Note: the PDK is modified. The flow below ran on IHP SG13G2 with a modified .lib file, in which the cells' delays, pin capacitances and power were randomly rescaled. The results are therefore not those of the original IHP SG13G2. The other PDK files (.lef, .gds, wire RC) are unchanged.

<file path="src/rtl/rv32i_types.sv">
// Shared RV32I types plus the request record and state encoding used by the
// two-port memory arbiter.
package rv32i_types;

  typedef logic [31:0] rv32i_word;

  typedef enum logic [1:0] {
    IDLE,
    SERVE_A,
    SERVE_B
  } arb_state_t;

  typedef struct packed {
    rv32i_word   address;
    logic        read;
    logic        write;
    logic [3:0]  wmask;
    rv32i_word   wdata;
  } arb_req_t;

  localparam logic GRANT_A = 1'b0;
  localparam logic GRANT_B = 1'b1;

endpackage

</file>
<file path="src/rtl/arb_rr_pick.sv">
// Combinational grant selection between the instruction (A) and data (B) ports:
// a lone request wins, ties go to B when fixed-priority, else to the port not granted last.
module arb_rr_pick
  import rv32i_types::*;
#(
  parameter bit FIXED_PRIORITY_B = 1'b0
) (
  input  logic req_a_i,
  input  logic req_b_i,
  input  logic last_grant_i,
  output logic grant_a_o,
  output logic grant_b_o
);

  always_comb begin
    grant_b_o = req_b_i & (~req_a_i | FIXED_PRIORITY_B | (last_grant_i == GRANT_A));
    grant_a_o = req_a_i & ~grant_b_o;
  end

endmodule

</file>
<file path="src/rtl/mem_arbiter.sv">
// Two-to-one arbiter serializing the CPU instruction and data ports onto one
// physical memory port; each granted request is latched until pmem_resp.
module mem_arbiter
  import rv32i_types::*;
#(
  parameter bit FIXED_PRIORITY_B = 1'b0
) (
  input  logic        clk,
  input  logic        rst,
  input  logic        read_a,
  input  logic [31:0] address_a,
  output logic        resp_a,
  output logic [31:0] rdata_a,
  input  logic        read_b,
  input  logic        write,
  input  logic [3:0]  wmask,
  input  logic [31:0] address_b,
  input  logic [31:0] wdata,
  output logic        resp_b,
  output logic [31:0] rdata_b,
  output logic        pmem_read,
  output logic        pmem_write,
  output logic [3:0]  pmem_wmask,
  output logic [31:0] pmem_address,
  output logic [31:0] pmem_wdata,
  input  logic        pmem_resp,
  input  logic [31:0] pmem_rdata
);

  arb_state_t state_q;
  arb_req_t   req_q;
  logic       last_grant_q;
  logic       grant_a;
  logic       grant_b;

  arb_rr_pick #(
    .FIXED_PRIORITY_B(FIXED_PRIORITY_B)
  ) u_pick (
    .req_a_i      (read_a),
    .req_b_i      (read_b | write),
    .last_grant_i (last_grant_q),
    .grant_a_o    (grant_a),
    .grant_b_o    (grant_b)
  );

  always_ff @(posedge clk) begin
    if (rst) begin
      state_q      <= IDLE;
      req_q        <= '0;
      last_grant_q <= GRANT_A;
    end else begin
      case (state_q)
        IDLE: begin
          if (grant_b) begin
            // A simultaneous read+write on B is illegal; the write wins.
            req_q <= '{address: address_b, read: read_b & ~write, write: write,
                       wmask: wmask, wdata: wdata};
            last_grant_q <= GRANT_B;
            state_q      <= SERVE_B;
          end else if (grant_a) begin
            req_q <= '{address: address_a, read: 1'b1, write: 1'b0,
                       wmask: 4'b0000, wdata: 32'h0};
            last_grant_q <= GRANT_A;
            state_q      <= SERVE_A;
          end
        end
        SERVE_A, SERVE_B: begin
          if (pmem_resp) begin
            req_q.read  <= 1'b0;
            req_q.write <= 1'b0;
            state_q     <= IDLE;
          end
        end
        default: begin
          req_q   <= '0;
          state_q <= IDLE;
        end
      endcase
    end
  end

  // The memory port is driven purely from latched state so it cannot glitch.
  assign pmem_read    = req_q.read;
  assign pmem_write   = req_q.write;
  assign pmem_wmask   = req_q.wmask;
  assign pmem_address = req_q.address;
  assign pmem_wdata   = req_q.wdata;

  assign resp_a  = pmem_resp & (state_q == SERVE_A);
  assign resp_b  = pmem_resp & (state_q == SERVE_B);
  assign rdata_a = pmem_rdata;
  assign rdata_b = pmem_rdata;

endmodule

</file>
<file path="config.mk">
export PLATFORM = ihp-sg13g2
export DESIGN_NAME = mem_arbiter
export DESIGN_NICKNAME = d
export VERILOG_FILES = /design/src/rtl/rv32i_types.sv /design/src/rtl/arb_rr_pick.sv /design/src/rtl/mem_arbiter.sv
export SDC_FILE = /design/constraint.sdc
export NUM_CORES = 1
export LEC_CHECK = 0
export ABC_CLOCK_PERIOD_IN_PS = 1260
export BUFFER_PORTS_ARGS = -buffer_cell sg13g2_buf_1
export CAP_MARGIN = 20
export CORE_ASPECT_RATIO = 1.5
export CORE_UTILIZATION = 43
export DETAILED_ROUTE_END_ITERATION = 6
export LIB_FILES = /design/modified/sg13g2_stdcell_typ_1p20V_25C.lib
export PLACE_DENSITY = 0.87
export SYNTH_ARGS = -nofsm -noshare
export SYNTH_HDL_FRONTEND = slang
export SYNTH_SLANG_ARGS = --single-unit
export TNS_END_PERCENT = 30
</file>
<file path="constraint.sdc">
create_clock -name clk -period 1.26 [get_ports clk]
set_input_delay 0.063 -clock clk [delete_from_list [all_inputs] [get_ports clk]]
set_output_delay 0.063 -clock clk [all_outputs]
set_load 0.02 [all_outputs]
</file>
<file path="ihp-sg13g2_excerpts/config.mk">
# From ihp-sg13g2/config.mk (excerpt)
# A value set with ?= is a default, which the design's own settings replace.
export DONT_USE_CELLS += \
sg13g2_lgcp_1 \
sg13g2_sighold \
sg13g2_slgcp_1 \
sg13g2_dfrbp_2
export MIN_ROUTING_LAYER    ?= Metal2
export MAX_ROUTING_LAYER    ?= Metal5
</file>
<file path="ihp-sg13g2_excerpts/tech.lef">
# From ihp-sg13g2/lef/sg13g2_tech.lef (excerpt)
LAYER Metal1
  TYPE ROUTING ;
  DIRECTION HORIZONTAL ;
  PITCH 0.42 ;
  WIDTH 0.16 ;
END Metal1
LAYER Metal2
  TYPE ROUTING ;
  DIRECTION VERTICAL ;
  PITCH 0.48 ;
  WIDTH 0.20 ;
END Metal2
LAYER Metal3
  TYPE ROUTING ;
  DIRECTION HORIZONTAL ;
  PITCH 0.42 ;
  WIDTH 0.20 ;
END Metal3
LAYER Metal4
  TYPE ROUTING ;
  DIRECTION VERTICAL ;
  PITCH 0.48 ;
  WIDTH 0.20 ;
END Metal4
LAYER Metal5
  TYPE ROUTING ;
  DIRECTION HORIZONTAL ;
  PITCH 0.42 ;
  WIDTH 0.20 ;
END Metal5
# From ihp-sg13g2/lef/sg13g2_stdcell.lef (excerpt)
SITE CoreSite
  CLASS CORE ;
  SIZE 0.48 BY 3.78 ;
END CoreSite
</file>
<file path="ihp-sg13g2_excerpts/setRC.tcl">
# From ihp-sg13g2/setRC.tcl (excerpt)
# Resistance in kohm and capacitance in pF, per um of wire. Final timing uses extracted values instead.
set_layer_rc -layer Metal2 -resistance 2.53519E-03 -capacitance 1.69121E-04
set_layer_rc -layer Metal3 -resistance 1.54329E-03 -capacitance 1.82832E-04
set_layer_rc -layer Metal4 -resistance 6.31424E-04 -capacitance 1.66454E-04
set_layer_rc -layer Metal5 -resistance 6.84051E-04 -capacitance 8.57431E-05
set_wire_rc -signal -resistance 2.07259E-03 -capacitance 1.73072E-04
set_wire_rc -clock -resistance 2.48603E-03 -capacitance 1.44812E-04
</file>
<file path="ihp-sg13g2_excerpts/modified/cells.lib">
/* modified .lib (not the original values) */
/* An excerpt, not the whole library; the values are the modified ones that the flow read. It holds,
   for a selection of cell families, the type with the most total area after synthesis of run 1. It
   also covers part of the worst setup path after synthesis of run 1. Delay tables are given for
   some arcs of that path, cut to the rows and columns near its slews and loads. Where several
   tables fit an arc's edges, the slowest sets its delay; tables that set no delay on this path are
   left out. Further tables are examples, with their first few index points only. Everything else is
   left out. */
/* /design/modified/sg13g2_stdcell_typ_1p20V_25C.lib (modified) */
library (sg13g2_stdcell_typ_1p20V_25C) {
  delay_model : table_lookup;
  capacitive_load_unit (1,pf);
  leakage_power_unit : "1pW";
  time_unit : "1ns";
  voltage_unit : "1V";
  nom_voltage : 1.2;
  power_lut_template (POWER_7x7ds1) {
    variable_1 : input_transition_time;
    variable_2 : total_output_net_capacitance;
  }
  lu_table_template (TIMING_DELAY_7x7ds1) {
    variable_1 : input_net_transition;
    variable_2 : total_output_net_capacitance;
  }
  power_lut_template (passive_POWER_7x1ds1) {
    variable_1 : input_transition_time;
  }
  cell (sg13g2_a221oi_1) {
    area : 14.5152;
    cell_leakage_power : 64.721;
    pin (Y) {
      direction : "output";
      function : "!((A1*A2)+(B1*B2)+C1)";
      max_capacitance : 0.3;
      timing () {
        related_pin : "C1";
        timing_sense : negative_unate;
        timing_type : combinational;
        when : "(A1 * !A2 * !B1 * !B2)";
        cell_fall (TIMING_DELAY_7x7ds1) {
          index_1 ("0.0966, 0.174, 0.3294");
          index_2 ("0.001, 0.0234, 0.039");
          values ( \
            "0.0507402, 0.124416, 0.162247", \
            "0.0644891, 0.159857, 0.204143", \
            "0.0824441, 0.213318, 0.269738" \
          );
        }
      }
    }
    pin (A1) {
      direction : "input";
      capacitance : 0.00379718;
    }
    pin (A2) {
      direction : "input";
      capacitance : 0.00384316;
    }
    pin (B1) {
      direction : "input";
      capacitance : 0.0037434;
    }
    pin (B2) {
      direction : "input";
      capacitance : 0.00386636;
    }
    pin (C1) {
      direction : "input";
      capacitance : 0.00365555;
    }
  }
  cell (sg13g2_and2_1) {
    area : 9.072;
    cell_leakage_power : 63.3006;
    pin (X) {
      direction : "output";
      function : "(A*B)";
      max_capacitance : 0.3;
      timing () {
        related_pin : "A";
        timing_sense : positive_unate;
        timing_type : combinational;
        cell_rise (TIMING_DELAY_7x7ds1) {
          index_1 ("0.0186, 0.0966");
          index_2 ("0.001, 0.0234");
          values ( \
            "0.0563529, 0.11482", \
            "0.0837141, 0.143008" \
          );
        }
      }
    }
    pin (A) {
      direction : "input";
      capacitance : 0.00330533;
    }
    pin (B) {
      direction : "input";
      capacitance : 0.00329696;
    }
  }
  cell (sg13g2_buf_1) {
    area : 7.2576;
    cell_leakage_power : 47.4363;
    pin (X) {
      direction : "output";
      function : "A";
      max_capacitance : 0.3;
      timing () {
        related_pin : "A";
        timing_sense : positive_unate;
        timing_type : combinational;
        cell_rise (TIMING_DELAY_7x7ds1) {
          index_1 ("0.0186, 0.0966, 0.174");
          index_2 ("0.0234, 0.039, 0.0648");
          values ( \
            "0.122234, 0.168424, 0.244668", \
            "0.158182, 0.204448, 0.280571", \
            "0.181026, 0.227204, 0.303456" \
          );
        }
      }
      internal_power () {
        related_pin : "A";
        rise_power (POWER_7x7ds1) {
          index_1 ("0.0186, 0.0966, 0.174");
          index_2 ("0.001, 0.0234, 0.039");
          values ( \
            "0.00360008, 0.00385838, 0.00385175", \
            "0.00342912, 0.00364084, 0.00368922", \
            "0.00345306, 0.00360837, 0.0036138" \
          );
        }
      }
    }
    pin (A) {
      direction : "input";
      capacitance : 0.00328192;
    }
  }
  cell (sg13g2_dfrbpq_1) {
    area : 48.9888;
    cell_leakage_power : 331.835;
    pin (Q) {
      direction : "output";
      function : "IQ";
      max_capacitance : 0.3;
      timing () {
        related_pin : "CLK";
        timing_sense : non_unate;
        timing_type : rising_edge;
        cell_rise (TIMING_DELAY_7x7ds1) {
          index_1 ("0.0186, 0.0966, 0.174");
          index_2 ("0.0234, 0.039");
          values ( \
            "0.281376, 0.336387", \
            "0.329822, 0.38498", \
            "0.362268, 0.417412" \
          );
        }
      }
    }
    pin (CLK) {
      direction : "input";
      capacitance : 0.00293586;
      internal_power () {
        rise_power (passive_POWER_7x1ds1) {
          index_1 ("0.0186, 0.0966, 0.174");
          values ( \
            "0.0104945, 0.0101275, 0.0101526" \
          );
        }
      }
    }
    pin (D) {
      direction : "input";
      capacitance : 0.0015048;
    }
    pin (RESET_B) {
      direction : "input";
      capacitance : 0.00539186;
    }
    ff (IQ,IQN) {
      clear : "RESET_B'";
      clocked_on : "CLK";
      next_state : "D";
    }
  }
  cell (sg13g2_inv_1) {
    area : 5.4432;
    cell_leakage_power : 23.9412;
    pin (Y) {
      direction : "output";
      function : "!(A)";
      max_capacitance : 0.3;
      timing () {
        related_pin : "A";
        timing_sense : negative_unate;
        timing_type : combinational;
        cell_rise (TIMING_DELAY_7x7ds1) {
          index_1 ("0.0186, 0.0966");
          index_2 ("0.001, 0.0234, 0.039");
          values ( \
            "0.0183026, 0.0755582, 0.114042", \
            "0.0354517, 0.113367, 0.153384" \
          );
        }
      }
    }
    pin (A) {
      direction : "input";
      capacitance : 0.00401443;
    }
  }
  cell (sg13g2_nand2_1) {
    area : 7.2576;
    cell_leakage_power : 33.3107;
    pin (Y) {
      direction : "output";
      function : "!(A*B)";
      max_capacitance : 0.3;
      timing () {
        related_pin : "A";
        timing_sense : negative_unate;
        timing_type : combinational;
        cell_rise (TIMING_DELAY_7x7ds1) {
          index_1 ("0.0186, 0.0966, 0.174");
          index_2 ("0.001, 0.0234");
          values ( \
            "0.0209006, 0.0799115", \
            "0.0402092, 0.119152", \
            "0.049845, 0.150243" \
          );
        }
      }
    }
    pin (A) {
      direction : "input";
      capacitance : 0.00435775;
    }
    pin (B) {
      direction : "input";
      capacitance : 0.00449696;
    }
  }
  cell (sg13g2_nor2_1) {
    area : 7.2576;
    cell_leakage_power : 46.4372;
    pin (Y) {
      direction : "output";
      function : "!(A+B)";
      max_capacitance : 0.3;
      internal_power () {
        related_pin : "B";
        rise_power (POWER_7x7ds1) {
          index_1 ("0.0186, 0.0966, 0.174");
          index_2 ("0.001, 0.0234");
          values ( \
            "0.00141704, 0.00168208", \
            "0.00136412, 0.0015214", \
            "0.00146187, 0.00150737" \
          );
        }
      }
    }
    pin (A) {
      direction : "input";
      capacitance : 0.00425695;
    }
    pin (B) {
      direction : "input";
      capacitance : 0.00408668;
    }
  }
  cell (sg13g2_nor3_1) {
    area : 9.072;
    pin (Y) {
      direction : "output";
      function : "!(A+B+C)";
      max_capacitance : 0.3;
      timing () {
        related_pin : "B";
        timing_sense : negative_unate;
        timing_type : combinational;
        cell_rise (TIMING_DELAY_7x7ds1) {
          index_1 ("0.0186, 0.0966, 0.174");
          index_2 ("0.001, 0.0234, 0.039");
          values ( \
            "0.057063, 0.216132, 0.325543", \
            "0.0771863, 0.239115, 0.348821", \
            "0.0899384, 0.260106, 0.369877" \
          );
        }
      }
    }
    pin (A) {
      direction : "input";
      capacitance : 0.00421537;
    }
    pin (B) {
      direction : "input";
      capacitance : 0.00423116;
    }
    pin (C) {
      direction : "input";
      capacitance : 0.00405826;
    }
  }
  cell (sg13g2_o21ai_1) {
    area : 9.072;
    cell_leakage_power : 93.7136;
    pin (Y) {
      direction : "output";
      function : "!((A1+A2)*B1)";
      max_capacitance : 0.3;
      timing () {
        related_pin : "A1";
        timing_sense : negative_unate;
        timing_type : combinational;
        cell_rise (TIMING_DELAY_7x7ds1) {
          index_1 ("0.0186, 0.0966, 0.174");
          index_2 ("0.001, 0.0234, 0.039");
          values ( \
            "0.0594889, 0.199028, 0.294576", \
            "0.08486, 0.227868, 0.323668", \
            "0.101357, 0.252551, 0.348701" \
          );
        }
      }
    }
    pin (A1) {
      direction : "input";
      capacitance : 0.00350641;
    }
    pin (A2) {
      direction : "input";
      capacitance : 0.00347422;
    }
    pin (B1) {
      direction : "input";
      capacitance : 0.00333802;
    }
  }
  cell (sg13g2_or2_1) {
    area : 9.072;
    cell_leakage_power : 48.2559;
    pin (X) {
      direction : "output";
      function : "(A+B)";
      max_capacitance : 0.3;
      timing () {
        related_pin : "B";
        timing_sense : positive_unate;
        timing_type : combinational;
        cell_rise (TIMING_DELAY_7x7ds1) {
          index_1 ("0.0966, 0.174, 0.3294");
          index_2 ("0.001, 0.0234, 0.039");
          values ( \
            "0.0716826, 0.12673, 0.162812", \
            "0.0894682, 0.145215, 0.181162", \
            "0.11406, 0.172687, 0.208457" \
          );
        }
      }
    }
    pin (A) {
      direction : "input";
      capacitance : 0.00316;
    }
    pin (B) {
      direction : "input";
      capacitance : 0.00294031;
    }
  }
  cell (sg13g2_tiehi) {
    area : 7.2576;
    cell_leakage_power : 27.8717;
    pin (L_HI) {
      direction : "output";
      function : "1";
    }
  }
  cell (sg13g2_xor2_1) {
    area : 14.5152;
    cell_leakage_power : 73.9268;
    pin (X) {
      direction : "output";
      function : "(A^B)";
      max_capacitance : 0.3;
      timing () {
        related_pin : "A";
        timing_sense : positive_unate;
        timing_type : combinational;
        when : "!B";
        cell_rise (TIMING_DELAY_7x7ds1) {
          index_1 ("0.0966, 0.174, 0.3294");
          index_2 ("0.001, 0.0234, 0.039");
          values ( \
            "0.110876, 0.246666, 0.339154", \
            "0.136284, 0.271429, 0.363736", \
            "0.173741, 0.308143, 0.400212" \
          );
        }
      }
    }
    pin (A) {
      direction : "input";
      capacitance : 0.00574527;
    }
    pin (B) {
      direction : "input";
      capacitance : 0.00513561;
    }
  }
}
</file>
The following results are with the modified .lib, not the original.
# Use of the excerpt's cells after synthesis of run 1
[synth_cells_by_type] cell_type="dfrbpq_1" count=73 total_area_um2=3576.2
[synth_cells_by_type] cell_type="buf_1" count=79 total_area_um2=573.4
[synth_cells_by_type] cell_type="nor2_1" count=74 total_area_um2=537.1
[synth_cells_by_type] cell_type="a221oi_1" count=32 total_area_um2=464.5
[synth_cells_by_type] cell_type="nor3_1" count=32 total_area_um2=290.3
[synth_cells_by_type] cell_type="and2_1" count=3 total_area_um2=27.2
[synth_cells_by_type] cell_type="o21ai_1" count=3 total_area_um2=27.2
[synth_cells_by_type] cell_type="or2_1" count=3 total_area_um2=27.2
[synth_cells_by_type] cell_type="nand2_1" count=3 total_area_um2=21.8
[synth_cells_by_type] cell_type="xor2_1" count=1 total_area_um2=14.5
[synth_cells_by_type] cell_type="tiehi" count=1 total_area_um2=7.3
[synth_cells_by_type] cell_type="inv_1" count=1 total_area_um2=5.4
[synth_cells_by_type] cell_type="types not in the excerpt (11)" count=64 total_area_um2=697.2
[synth_cells_by_type] cell_type="all cells" count=369 total_area_um2=6269.2

# Slew, load and delay along the worst setup path after synthesis of run 1
# OpenSTA, ideal clock, no wires.
[synth_path_start] path_type="register to register" launch_clk_at_ns=0.0000
[synth_path_arcs] cell_type="dfrbpq_1" pins="CLK -> Q" edges="rise -> rise" input_transition_ns=0.0000 fanout=7 load_pF=0.0320 arc_delay_ns=0.3001
[synth_path_arcs] cell_type="xor2_1" pins="A -> X" edges="rise -> rise" input_transition_ns=0.1746 fanout=2 load_pF=0.0072 arc_delay_ns=0.1738
[synth_path_arcs] cell_type="or2_1" pins="B -> X" edges="rise -> rise" input_transition_ns=0.1011 fanout=1 load_pF=0.0039 arc_delay_ns=0.0798
[synth_path_arcs] cell_type="buf_2" pins="A -> X" edges="rise -> rise" input_transition_ns=0.0244 fanout=5 load_pF=0.0275 arc_delay_ns=0.1055
[synth_path_arcs] cell_type="buf_1" pins="A -> X" edges="rise -> rise" input_transition_ns=0.0707 fanout=10 load_pF=0.0376 arc_delay_ns=0.1882
[synth_path_arcs] cell_type="a221oi_1" pins="C1 -> Y" edges="rise -> fall" input_transition_ns=0.1705 fanout=1 load_pF=0.0042 arc_delay_ns=0.0775
[synth_path_arcs] cell_type="nor3_1" pins="B -> Y" edges="fall -> rise" input_transition_ns=0.0795 fanout=1 load_pF=0.0015 arc_delay_ns=0.0763
[synth_capture] arrival_time_ns=1.0012 required_ns=1.0990 setup_slack_ns=0.0977

The following results are with the modified .lib, not the original.
==> impl_metrics.yaml, run 1 <==
outcome:
  outcome: "finished with violations"
  violations: "max-fanout violations"
timing:
  slew_headroom_pct: 89.2
  hold_viol: 0
  fin_crit_ns: 1.21
  rsz0062_at_grt: "false"
  finalCritPeriodShare_pct: 96.1
  drv_slew: 0
  setup_viol: 0
  tns_ns: 0
  worst_pin_slew_ns: 0.270
  max_freq_ghz: 0.826
  worst_hold_slack_ns: 0.0344
  skew_ns: 0.0101
  drv_fanout: 1
clocking:
  cts-root-buf: "buf_8"
  ctsLongestPathBuffers: 2
  cts_buffers: 17
  clk_pin_slew_worst_paths_ns: 0.03
  cts.sinks: 73
  h-tree-depth: 4
  clk_latency_ns: 0.38
  cts_tree: "built"
finish:
  fillers: 561
  drive_gt1_share_pct: 7.76
  nets: 842
  utilization_pct: 74.2
  area_growth_pct: 66.4
  num_antenna_cells: 0
critical_path:
  crit_type: "flop to flop"
  endpoint_kind: "flop"
  rrSetupSlack_ns: 0.05
  critical_path.max_stage_delay_ns: 0.26
  path_buf_inv: 2
  r2r_start: "state_q[0]$_SDFFE_PP0P_"
  start_kind: "flop"
  cp_top_family: "simple AND/OR/NAND/NOR gates"
  crit_arrival_ns: 1.41
  cpMaxStageDelayCell: "dfrbpq_2"
  worstPathMaxFanout: 7
  r2r_end: "pmem_address[10]$_SDFFE_PP0P_"
  worstPathCellList: "or2_1 -> nor3_2 -> buf_8 -> buf_2 -> a221oi_1 -> nor3_1"
  ff2ff_path_depth: 6
  worstPathRequired_ns: 1.46
min_path:
  hp-class: "primary input to flop"
  min_path_cells: 4
  hold_end: "state_q[1]$_SDFFE_PP0P_"
  worstHoldStart: "pmem_resp"
grt:
  antenna_found_initial: 0
  grt_max_degree: 17
  track_usage_pct: 11.7
  grt_pass1_wl_um: 30700
  overflow: 0
  grt_pass1_vias: 4029
floorplanning:
  initial_core_util_pct: 44.6
  row_count: 38
  io_pins: 274
  design.die.area_mm2: 0.0244
  die_height_um: 183
  core-area_mm2: 0.0141
  tap_cells: 0
  die_x_um: 134
synthesis:
  netlist.area_leader.share_pct: 57.0
  syn-cell-area_mm2: 0.00627
  synth.distinct_cells: 23
  avgSynthCellArea_um2: 17.0
  yosys.area.top_type: "dfrbpq_1"
  netlist_instances: 369
  yosys_register_bits: 73
  yosys_warnings: 1
  synthTopCellsByArea: "dfrbpq_1, buf_1, nor2_1"
  seq_area_frac_synth_pct: 57.0
route:
  avgViaCountPerCell: 5.81
  ant_nets: 0
  vias: 4117
  drcViolationCount: 0
  drtIter0Drc: 446
  wl_per_cell_um: 29.6
  wl_um: 21000
  firstDrtPassIters: 5
power:
  internal_power_mw: 5.09
  power_frac_comb_pct: 20.3
  switchingPower_mw: 2.06
  p_leak_nw: 160
  switching_share_pct: 28.8
  power.density_mw_per_mm2: 685
  peakVddDrop_v: 0.00642
  power.share.clock_pct: 30.6
  seqPwrFrac_pct: 49.0
place:
  gp_congestion: 0.562
  port_buffers: 177
  hpwl_um: 13200
job:
  drv_cap: 0
## cell usage after synthesis
cell / instances
a21o_1: 1
a21oi_1: 5
a221oi_1: 32
a22oi_1: 36
and2_1: 3
buf_1: 79
buf_2: 11
buf_4: 2
buf_8: 1
dfrbpq_1: 73
inv_1: 1
nand2_1: 3
nand3_1: 1
nand4_1: 2
nor2_1: 74
nor2b_1: 3
nor3_1: 32
nor3_2: 1
nor4_2: 1
o21ai_1: 3
or2_1: 3
tiehi: 1
xor2_1: 1
## worst reg2reg max path, stage delays in order (launching register included)
cell      delay, ns
dfrbpq_2       0.26
or2_1          0.13
nor3_2         0.16
buf_8          0.15
buf_2          0.11
a221oi_1       0.11
nor3_1         0.12
## metal layers
layer   global-route usage, %  vias up  wire [um]
Metal5                      0        -         36
Metal3                   13.8      288       7000
Metal1                      -     1925          -
Metal4                   2.38        4       2170
Metal2                   33.3     1900      11800
## cell families (layout without fill, tap and decap cells)
| kind of cell | Yosys count | in the layout | synth area share [%] |
|---|---|---|---|
| and+or+nand+nor | 123 | 123 | 15.9 |
| buffers and inverters | 94 | 362 | 11.7 |
| AOI/OAI and AO/OA | 77 | 77 | 15.0 |
| DFF | 73 | 73 | 57.0 |
| other | 1 | 73 | 0.116 |
| xor gates and xnor gates | 1 | 1 | 0.232 |
## cell usage in the layout (no fill, tap or decap)
cell and count:
buf_4 9, or2_2 1, a22oi_1 36, buf_2 15
and2_1 3, xor2_1 1, a21oi_1 4, buf_16 16
nor4_2 1, buf_8 7, a221oi_1 32, tiehi 73
nor3_2 1, dfrbpq_2 3, nor3_1 32, a21o_1 1
dlygate4sd3_1 101, nor2b_1 3, inv_1 1, dfrbpq_1 70
or2_1 2, nand4_1 2, nor2_1 74, a21oi_2 1
nand3_1 1, nand2_1 2, o21ai_1 3, nand2_2 1
buf_1 213
## power groups by stage
| stage | clock network (mW) | registers, mW | logic [mW] |
|---|---|---|---|
| 2_1_floorplan | 0 | 3.66 | 0.677 |
| 3_3_place_gp | 0 | 3.51 | 1.17 |
| 3_5_place_dp | 0 | 3.52 | 1.21 |
| 4_1_cts | 2.22 | 3.49 | 1.36 |
| 5_1_grt | 2.32 | 3.53 | 1.58 |
| 6_report | 2.19 | 3.50 | 1.45 |
## stage by stage
stage | total power [mW] | setup slack (ns) | cell area (um2) | instances
3_3_place_gp | 4.68 | 0.0226 | 7900 | 582
6_report | 7.15 | 0.0491 | 10400 | 709
4_1_cts | 7.08 | 0.00622 | 10400 | 707
3_5_place_dp | 4.73 | -0.0554 | 7900 | 582
2_1_floorplan | 4.34 | 0.0977 | 6790 | 441
5_1_grt | 7.43 | 0.00220 | 10400 | 709
## layout make-up
class                      instances  area [um2]  area share [%]
sequential                        73        3580            34.3
inverter                           1        5.44          0.0522
clock buffer                      24         800            7.67
timing repair buffer             337        3550            34.0
multi-input combinational        201        1970            18.8
tie                               73         530            5.08
## how the worst max path moves through the flow
stage / from / to / slack, ns / depth (start not counted)
6_report: state_q[0]$_SDFFE_PP0P_ / pmem_address[10]$_SDFFE_PP0P_ / 0.05 / 6
5_1_grt: state_q[0]$_SDFFE_PP0P_ / pmem_address[13]$_SDFFE_PP0P_ / 0.002 / 6
4_1_cts: last_grant_q$_SDFFE_PP0P_ / pmem_address[12]$_SDFFE_PP0P_ / 0.006 / 6
3_5_place_dp: state_q[0]$_SDFFE_PP0P_ / pmem_address[12]$_SDFFE_PP0P_ / -0.06 / 6
3_3_place_gp: state_q[0]$_SDFFE_PP0P_ / pmem_address[23]$_SDFFE_PP0P_ / 0.02 / 6
2_1_floorplan: state_q[0]$_SDFFE_PP0P_ / pmem_address[17]$_SDFFE_PP0P_ / 0.1 / 6
## flip-flops by register name, summed over array words and instances (netlist names)
name	flops
pmem_wmask	4
state_q	2
pmem_address	32
pmem_read	1
pmem_write	1
last_grant_q	1
pmem_wdata	32
## timing repair
| action | in CTS | in global routing |
|---|---|---|
| hold buffers | 101 | 0 |
| endpoints found under the hold margin | 69 | 0 |
| setup endpoints to repair | 41 | 56 |
| gates resized for setup | 4 | 17 |
| setup buffers | 0 | 2 |
| cloned | 0 | 0 |
| pin swaps | 0 | 8 |
Note: power is estimated with default switching activity, not from simulation.
==> run 2, diff against run 1 <==
GPL_TIMING_DRIVEN = 0   (was default)
The following results are with the modified .lib, not the original.
==> run 2 against run 1 <==
  * Total power is 5.9% higher
  * Die area is the same
  * The flow finishes with violations (max-fanout violations, negative setup slack)
  * Sequential cell count did not move
  * Sequential power about the same
  * Combinational power up 26%
  * Critical path type unchanged
  * Final area up 12%
  * Sequential share of layout area down 3.7 points
  * Global-route usage increased by 2.6 points
  * Clock power rose by 2%
  * Critical path depth rose by 1
  * Worst setup slack worse by 0.096 ns
==> impl_metrics.yaml, run 2 (synthesis gave the netlist of run 1 again) <==
timing:
  max_freq_ghz: 0.765
  finalCritPeriodShare_pct: 104
  drv_slew: 0
  fin_crit_ns: 1.31
  drv_fanout: 1
  skew_ns: 0.00598
  fin_ws_ns: -0.0470
  hold_viol: 0
  worst_pin_slew_ns: 0.258
  slew_headroom_pct: 89.7
  rsz0062_at_grt: "true"
  setup_viol: 4
job:
  drv_cap: 0
critical_path:
  worstPathRequired_ns: 1.45
  worstPathMaxFanout: 8
  worstPathCellList: "or2_1 -> nor3_2 -> buf_2 -> buf_4 -> buf_8 -> a221oi_1 -> nor3_1"
  crit_type: "flop to flop"
  cpMaxStageDelayCell: "dfrbpq_2"
  crit_arrival_ns: 1.50
  ff2ff_path_depth: 7
  r2r_start: "state_q[0]$_SDFFE_PP0P_"
  critical_path.max_stage_delay_ns: 0.26
  startpoint: "state_q[0]$_SDFFE_PP0P_"
  crit_end: "pmem_address[12]$_SDFFE_PP0P_"
  cp_top_family: "simple AND/OR/NAND/NOR gates"
  path_buf_inv: 3
  rrSetupSlack_ns: -0.05
  r2r_end: "pmem_address[12]$_SDFFE_PP0P_"
  start_kind: "flop"
  endpoint_kind: "flop"
  path_depth: 7
route:
  metal2_length_um: 15100
  ant_nets: 0
  wl_metal3_um: 8920
  avgViaCountPerCell: 5.80
  drtIter0Drc: 346
  drcViolationCount: 0
  vias: 4907
  wl_metal4_um: 3100
  wl_per_cell_um: 32.0
  firstDrtPassIters: 5
  wl_um: 27100
clocking:
  clk_pin_slew_worst_paths_ns: 0.04
  cts_buffers: 17
  h-tree-depth: 4
  cts.sinks: 73
  cts-root-buf: "buf_8"
  clk_latency_ns: 0.38
  cts_tree: "built"
  ctsLongestPathBuffers: 2
finish:
  utilization_pct: 83.1
  layout_commonest_cell: "buf_1"
  nets: 979
  num_antenna_cells: 0
  drive_gt1_share_pct: 7.92
  area_growth_pct: 86.5
  final_cells: 846
  final_cell_mix: "buf_1, dlygate4sd3_1, nor2_1, tiehi, dfrbpq_1"
floorplanning:
  io_pins: 274
  initial_core_util_pct: 44.6
  row_count: 38
  core-area_mm2: 0.0141
  design.die.area_mm2: 0.0244
  die_height_um: 183
  die_x_um: 134
  tap_cells: 0
power:
  p_leak_nw: 131
  power_frac_comb_pct: 24.1
  switchingPower_mw: 2.33
  peakVddDrop_v: 0.00662
  power.density_mw_per_mm2: 647
  internal_power_mw: 5.23
  switching_share_pct: 30.8
  seqPwrFrac_pct: 46.4
  power.share.clock_pct: 29.4
grt:
  grt_pass1_wl_um: 37200
  track_usage_pct: 14.3
  grt_pass1_vias: 4546
  grt_max_degree: 17
  overflow: 0
  antenna_found_initial: 0
place:
  dp_cells: 708
  hpwl_um: 16700
  port_buffers: 240
  gp_congestion: 0.584
outcome:
  violations: "max-fanout violations, negative setup slack"
  outcome: "finished with violations"
min_path:
  hp-class: "primary input to flop"
==> run 2: changes by cell type in the layout (fill, tap and decap cells not counted), sizes merged <==
cell / previous run / this run
buf: 260 / 396
dlygate4sd3: 101 / 102
==> run 2: worst min path at each step <==
stage	from	end	cells past startpoint
after CTS	pmem_resp	state_q[1]$_SDFFE_PP0P_	4
after floorplan	write	pmem_write$_SDFFE_PP0P_	2
final	pmem_resp	state_q[1]$_SDFFE_PP0P_	4
after global placement	wdata[19]	pmem_wdata[19]$_SDFFE_PP0P_	3
after detailed placement	wdata[14]	pmem_wdata[14]$_SDFFE_PP0P_	3
after global routing	pmem_resp	state_q[1]$_SDFFE_PP0P_	4
==> run 2: power by group through the flow <==
stage                     Clock, mW  Sequential, mW  Combinational (mW)
after floorplan                   0            3.66               0.677
after global placement            0            3.51                1.25
after detailed placement          0            3.52                1.34
after CTS                      2.22            3.49                1.54
final                          2.23            3.51                1.83
after global routing           2.33            3.53                1.96
==> run 2: cell type report <==
cell class	count	area (um2)
plain buffers	92	813
multi-input cells	201	1970
clock buffers	24	800
fillers	482	2370
repair buffers	382	3990
inverters	1	5.44
flip-flops and latches	73	3580
tie cells	73	530
==> run 2: timing repair <==
item	4_1_cts	5_1_grt
setup buffers	7	5
hold buffers	102	0
pin swaps	4	20
gates resized for setup	26	46
endpoints found under the hold margin	69	0
endpoints found under the setup margin	66	65
==> run 2: per-stage QoR <==
| stage | worst slack, ns | hold slack (ns) | cell area [um2] | power [mW] | setup TNS (ns) |
|---|---|---|---|---|---|
| global route | -0.126 | 0.0562 | 11700 | 7.83 | -2.12 |
| CTS | -0.00973 | 0.0398 | 11300 | 7.26 | -0.00973 |
| global placement | -0.0726 | 0.257 | 8530 | 4.76 | -2.99 |
| detailed placement | -0.530 | 0.262 | 8730 | 4.87 | -19.23 |
| finish | -0.0470 | 0.0366 | 11700 | 7.57 | -0.0825 |
| floorplan | 0.0977 | 0.185 | 6790 | 4.34 | 0 |
==> run 2: layer usage <==
| layer | global-route usage [%] | vias up | part of all wire, % |
|---|---|---|---|
| Metal5 | 0 | - | 0.030 |
| Metal4 | 2.53 | 6 | 11 |
| Metal3 | 16.4 | 401 | 33 |
| Metal2 | 41.6 | 2306 | 56 |
| Metal1 | - | 2194 | - |
==> run 2: worst reg2reg max path: cells and delay by family (launching register included) <==
family,cells,stage delay [ns]
AOI/OAI and AO/OA,1,0.11
and+or+nand+nor,3,0.40
DFF,1,0.26
buffers and inverters,3,0.35
==> run 3, diff against run 2 <==
ABC_CLOCK_PERIOD_IN_PS = 1150   (was 1260)
CORE_MARGIN = 20   (was default)
CORE_UTILIZATION = 39   (was 43)
PLACE_DENSITY = 0.83   (was 0.87)
clock period = 1.15 ns   (was 1.26 ns; I/O delays follow)
The following results are with the modified .lib, not the original.
==> run 3 against run 2 <==
  * The run still ends with max-fanout violations, negative setup slack unresolved
  * Non-clock buffer count up 6
  * Critical endpoint is now pmem_address[26]$_SDFFE_PP0P_
  * Die area grew 15%
  * Clock power rose by 9%
  * Sequential power rose by 9.1%
  * Worst setup slack worse by 0.047 ns
  * Routed wire length is 4.8% lower
  * Final cell count up 0.71%
  * Critical path depth did not move
==> impl_metrics.yaml, run 3 (synthesis gave the netlist of run 1 again) <==
power:
  seqPwrFrac_pct: 45.6
  power.total_mw: 8.41
  internal_power_mw: 5.88
  peakVddDrop_v: 0.00735
  power_frac_comb_pct: 25.7
  p_leak_nw: 168
  switching_share_pct: 30.1
  power.density_mw_per_mm2: 694
  switchingPower_mw: 2.53
  power.share.clock_pct: 28.7
clocking:
  clk_pin_slew_worst_paths_ns: 0.03
  cts.sinks: 73
  ctsLongestPathBuffers: 2
  h-tree-depth: 4
  cts_buffers: 17
  cts-root-buf: "buf_8"
  clk_latency_ns: 0.38
  cts_tree: "built"
floorplanning:
  core-area_mm2: 0.0156
  row_count: 40
  die_x_um: 144
  die_height_um: 195
  io_pins: 274
  tap_cells: 0
  design.die.area_mm2: 0.0280
  initial_core_util_pct: 40.2
critical_path:
  path_common_cell: "buf_16"
  critical_path.max_stage_delay_ns: 0.26
  endpoint_kind: "flop"
  crit_arrival_ns: 1.45
  cpMaxStageDelayCell: "dfrbpq_2"
  worstPathRequired_ns: 1.36
  worstPathCellList: "or2_1 -> nor3_2 -> buf_8 -> buf_16 -> buf_16 -> a221oi_1 -> nor3_1"
  r2r_end: "pmem_address[26]$_SDFFE_PP0P_"
  ff2ff_path_depth: 7
  start_kind: "flop"
  r2r_start: "state_q[0]$_SDFFE_PP0P_"
  path_buf_inv: 3
  worstPathMaxFanout: 8
  rrSetupSlack_ns: -0.09
  crit_type: "flop to flop"
  cp_top_family: "simple AND/OR/NAND/NOR gates"
  path_depth: 7
grt:
  grt_pass1_wl_um: 36200
  top_usage_layer: "Metal2"
  track_usage_pct: 12.2
  grt_pass1_vias: 4360
  overflow: 0
  grtUsagemetal3_pct: 14.8
  grt_max_degree: 17
  metal2_usage_pct: 34.3
  antenna_found_initial: 0
  grtUsagemetal4_pct: 1.88
finish:
  drive_gt1_share_pct: 8.69
  final_area_mm2: 0.0121
  fillers: 584
  num_antenna_cells: 0
  final_cell_mix: "buf_1, dlygate4sd3_1, nor2_1, tiehi, dfrbpq_1"
  nets: 985
  area_growth_pct: 93.3
  utilization_pct: 77.7
  layout_commonest_cell: "buf_1"
route:
  vias: 4647
  avgViaCountPerCell: 5.45
  wl_um: 25800
  firstDrtPassIters: 4
  drcViolationCount: 0
  drtIter0Drc: 430
  wl_per_cell_um: 30.3
  ant_nets: 0
place:
  gp_congestion: 0.620
  port_buffers: 240
  hpwl_um: 17800
  dpl_cell_area_mm2: 0.00874
outcome:
  outcome: "finished with violations"
  violations: "max-fanout violations, negative setup slack"
min_path:
  worstHoldStart: "pmem_resp"
  hold_end: "state_q[1]$_SDFFE_PP0P_"
  min_path_cells: 4
  hp-class: "primary input to flop"
timing:
  drv_slew: 0
  finalCritPeriodShare_pct: 108
  slew_headroom_pct: 89.7
  max_freq_ghz: 0.804
  fin_ws_ns: -0.0940
  fin_crit_ns: 1.24
  worst_pin_slew_ns: 0.258
  skew_ns: 0.00919
  hold_viol: 0
  rsz0062_at_grt: "true"
  setup_viol: 67
  drv_fanout: 1
job:
  drv_cap: 0
## run 3: cell types whose count changed in the layout (fill, tap and decap cells not counted)
cell / before / now
dfrbpq_2: 3 / 2
buf_1: 338 / 336
buf_8: 10 / 15
buf_4: 10 / 5
buf_16: 21 / 30
buf_2: 17 / 16
dfrbpq_1: 70 / 71
## run 3: how the worst max path moves through the flow
stage / from / endpoint
final: state_q[0]$_SDFFE_PP0P_ / pmem_address[26]$_SDFFE_PP0P_
after global routing: state_q[1]$_SDFFE_PP0P_ / pmem_address[26]$_SDFFE_PP0P_
after CTS: state_q[0]$_SDFFE_PP0P_ / pmem_address[4]$_SDFFE_PP0P_
after detailed placement: state_q[0]$_SDFFE_PP0P_ / pmem_wdata[21]$_SDFFE_PP0P_
after global placement: state_q[0]$_SDFFE_PP0P_ / pmem_address[29]$_SDFFE_PP0P_
after floorplan: state_q[0]$_SDFFE_PP0P_ / pmem_wdata[14]$_SDFFE_PP0P_
## run 3: per-stage QoR
stage	TNS, ns	hold slack [ns]	setup slack [ns]	cells
5_1_grt	-7.50	0.0172	-0.170	852
3_3_place_gp	-10.83	0.252	-0.209	681
4_1_cts	-0.933	0.00491	-0.0507	851
6_report	-3.06	0.0252	-0.0940	852
3_5_place_dp	-27.63	0.257	-0.683	709
2_1_floorplan	-0.189	0.180	-0.00953	441
## run 3: power groups by stage
stage               Sequential [mW]  Clock, mW  Combinational (mW)
floorplan                      4.01          0               0.743
global placement               3.84          0                1.39
detailed placement             3.86          0                1.48
CTS                            3.82       2.45                2.03
global route                   3.85       2.56                2.32
finish                         3.83       2.42                2.16
## run 3: layout make-up
class | count | area (um2) | area share, %
repair buffers | 389 | 4280 | 35.3
flip-flops and latches | 73 | 3580 | 29.5
multi-input cells | 201 | 1970 | 16.3
plain buffers | 91 | 954 | 7.87
clock buffers | 24 | 800 | 6.60
tie cells | 73 | 530 | 4.37
inverters | 1 | 5.44 | 0.0449
## run 3: worst register-to-register path, stage by stage (launching register included)
cell	delay, ns
dfrbpq_2	0.26
or2_1	0.14
nor3_2	0.19
buf_8	0.16
buf_16	0.08
buf_16	0.07
a221oi_1	0.08
nor3_1	0.10
## run 3: routing by layer
layer / wire length, um / up-vias
Metal1: - / 2215
Metal2: 13900 / 2138
Metal3: 9440 / 294
Metal4: 2410 / 0
Metal5: 0 / -
## run 3: timing repair
item	in CTS	in global routing
gates cloned	0	0
setup buffers	18	1
pin swaps	62	36
endpoints found under the hold margin	69	0
gates resized for setup	91	8
hold buffers	102	0
endpoints found under the setup margin	72	73
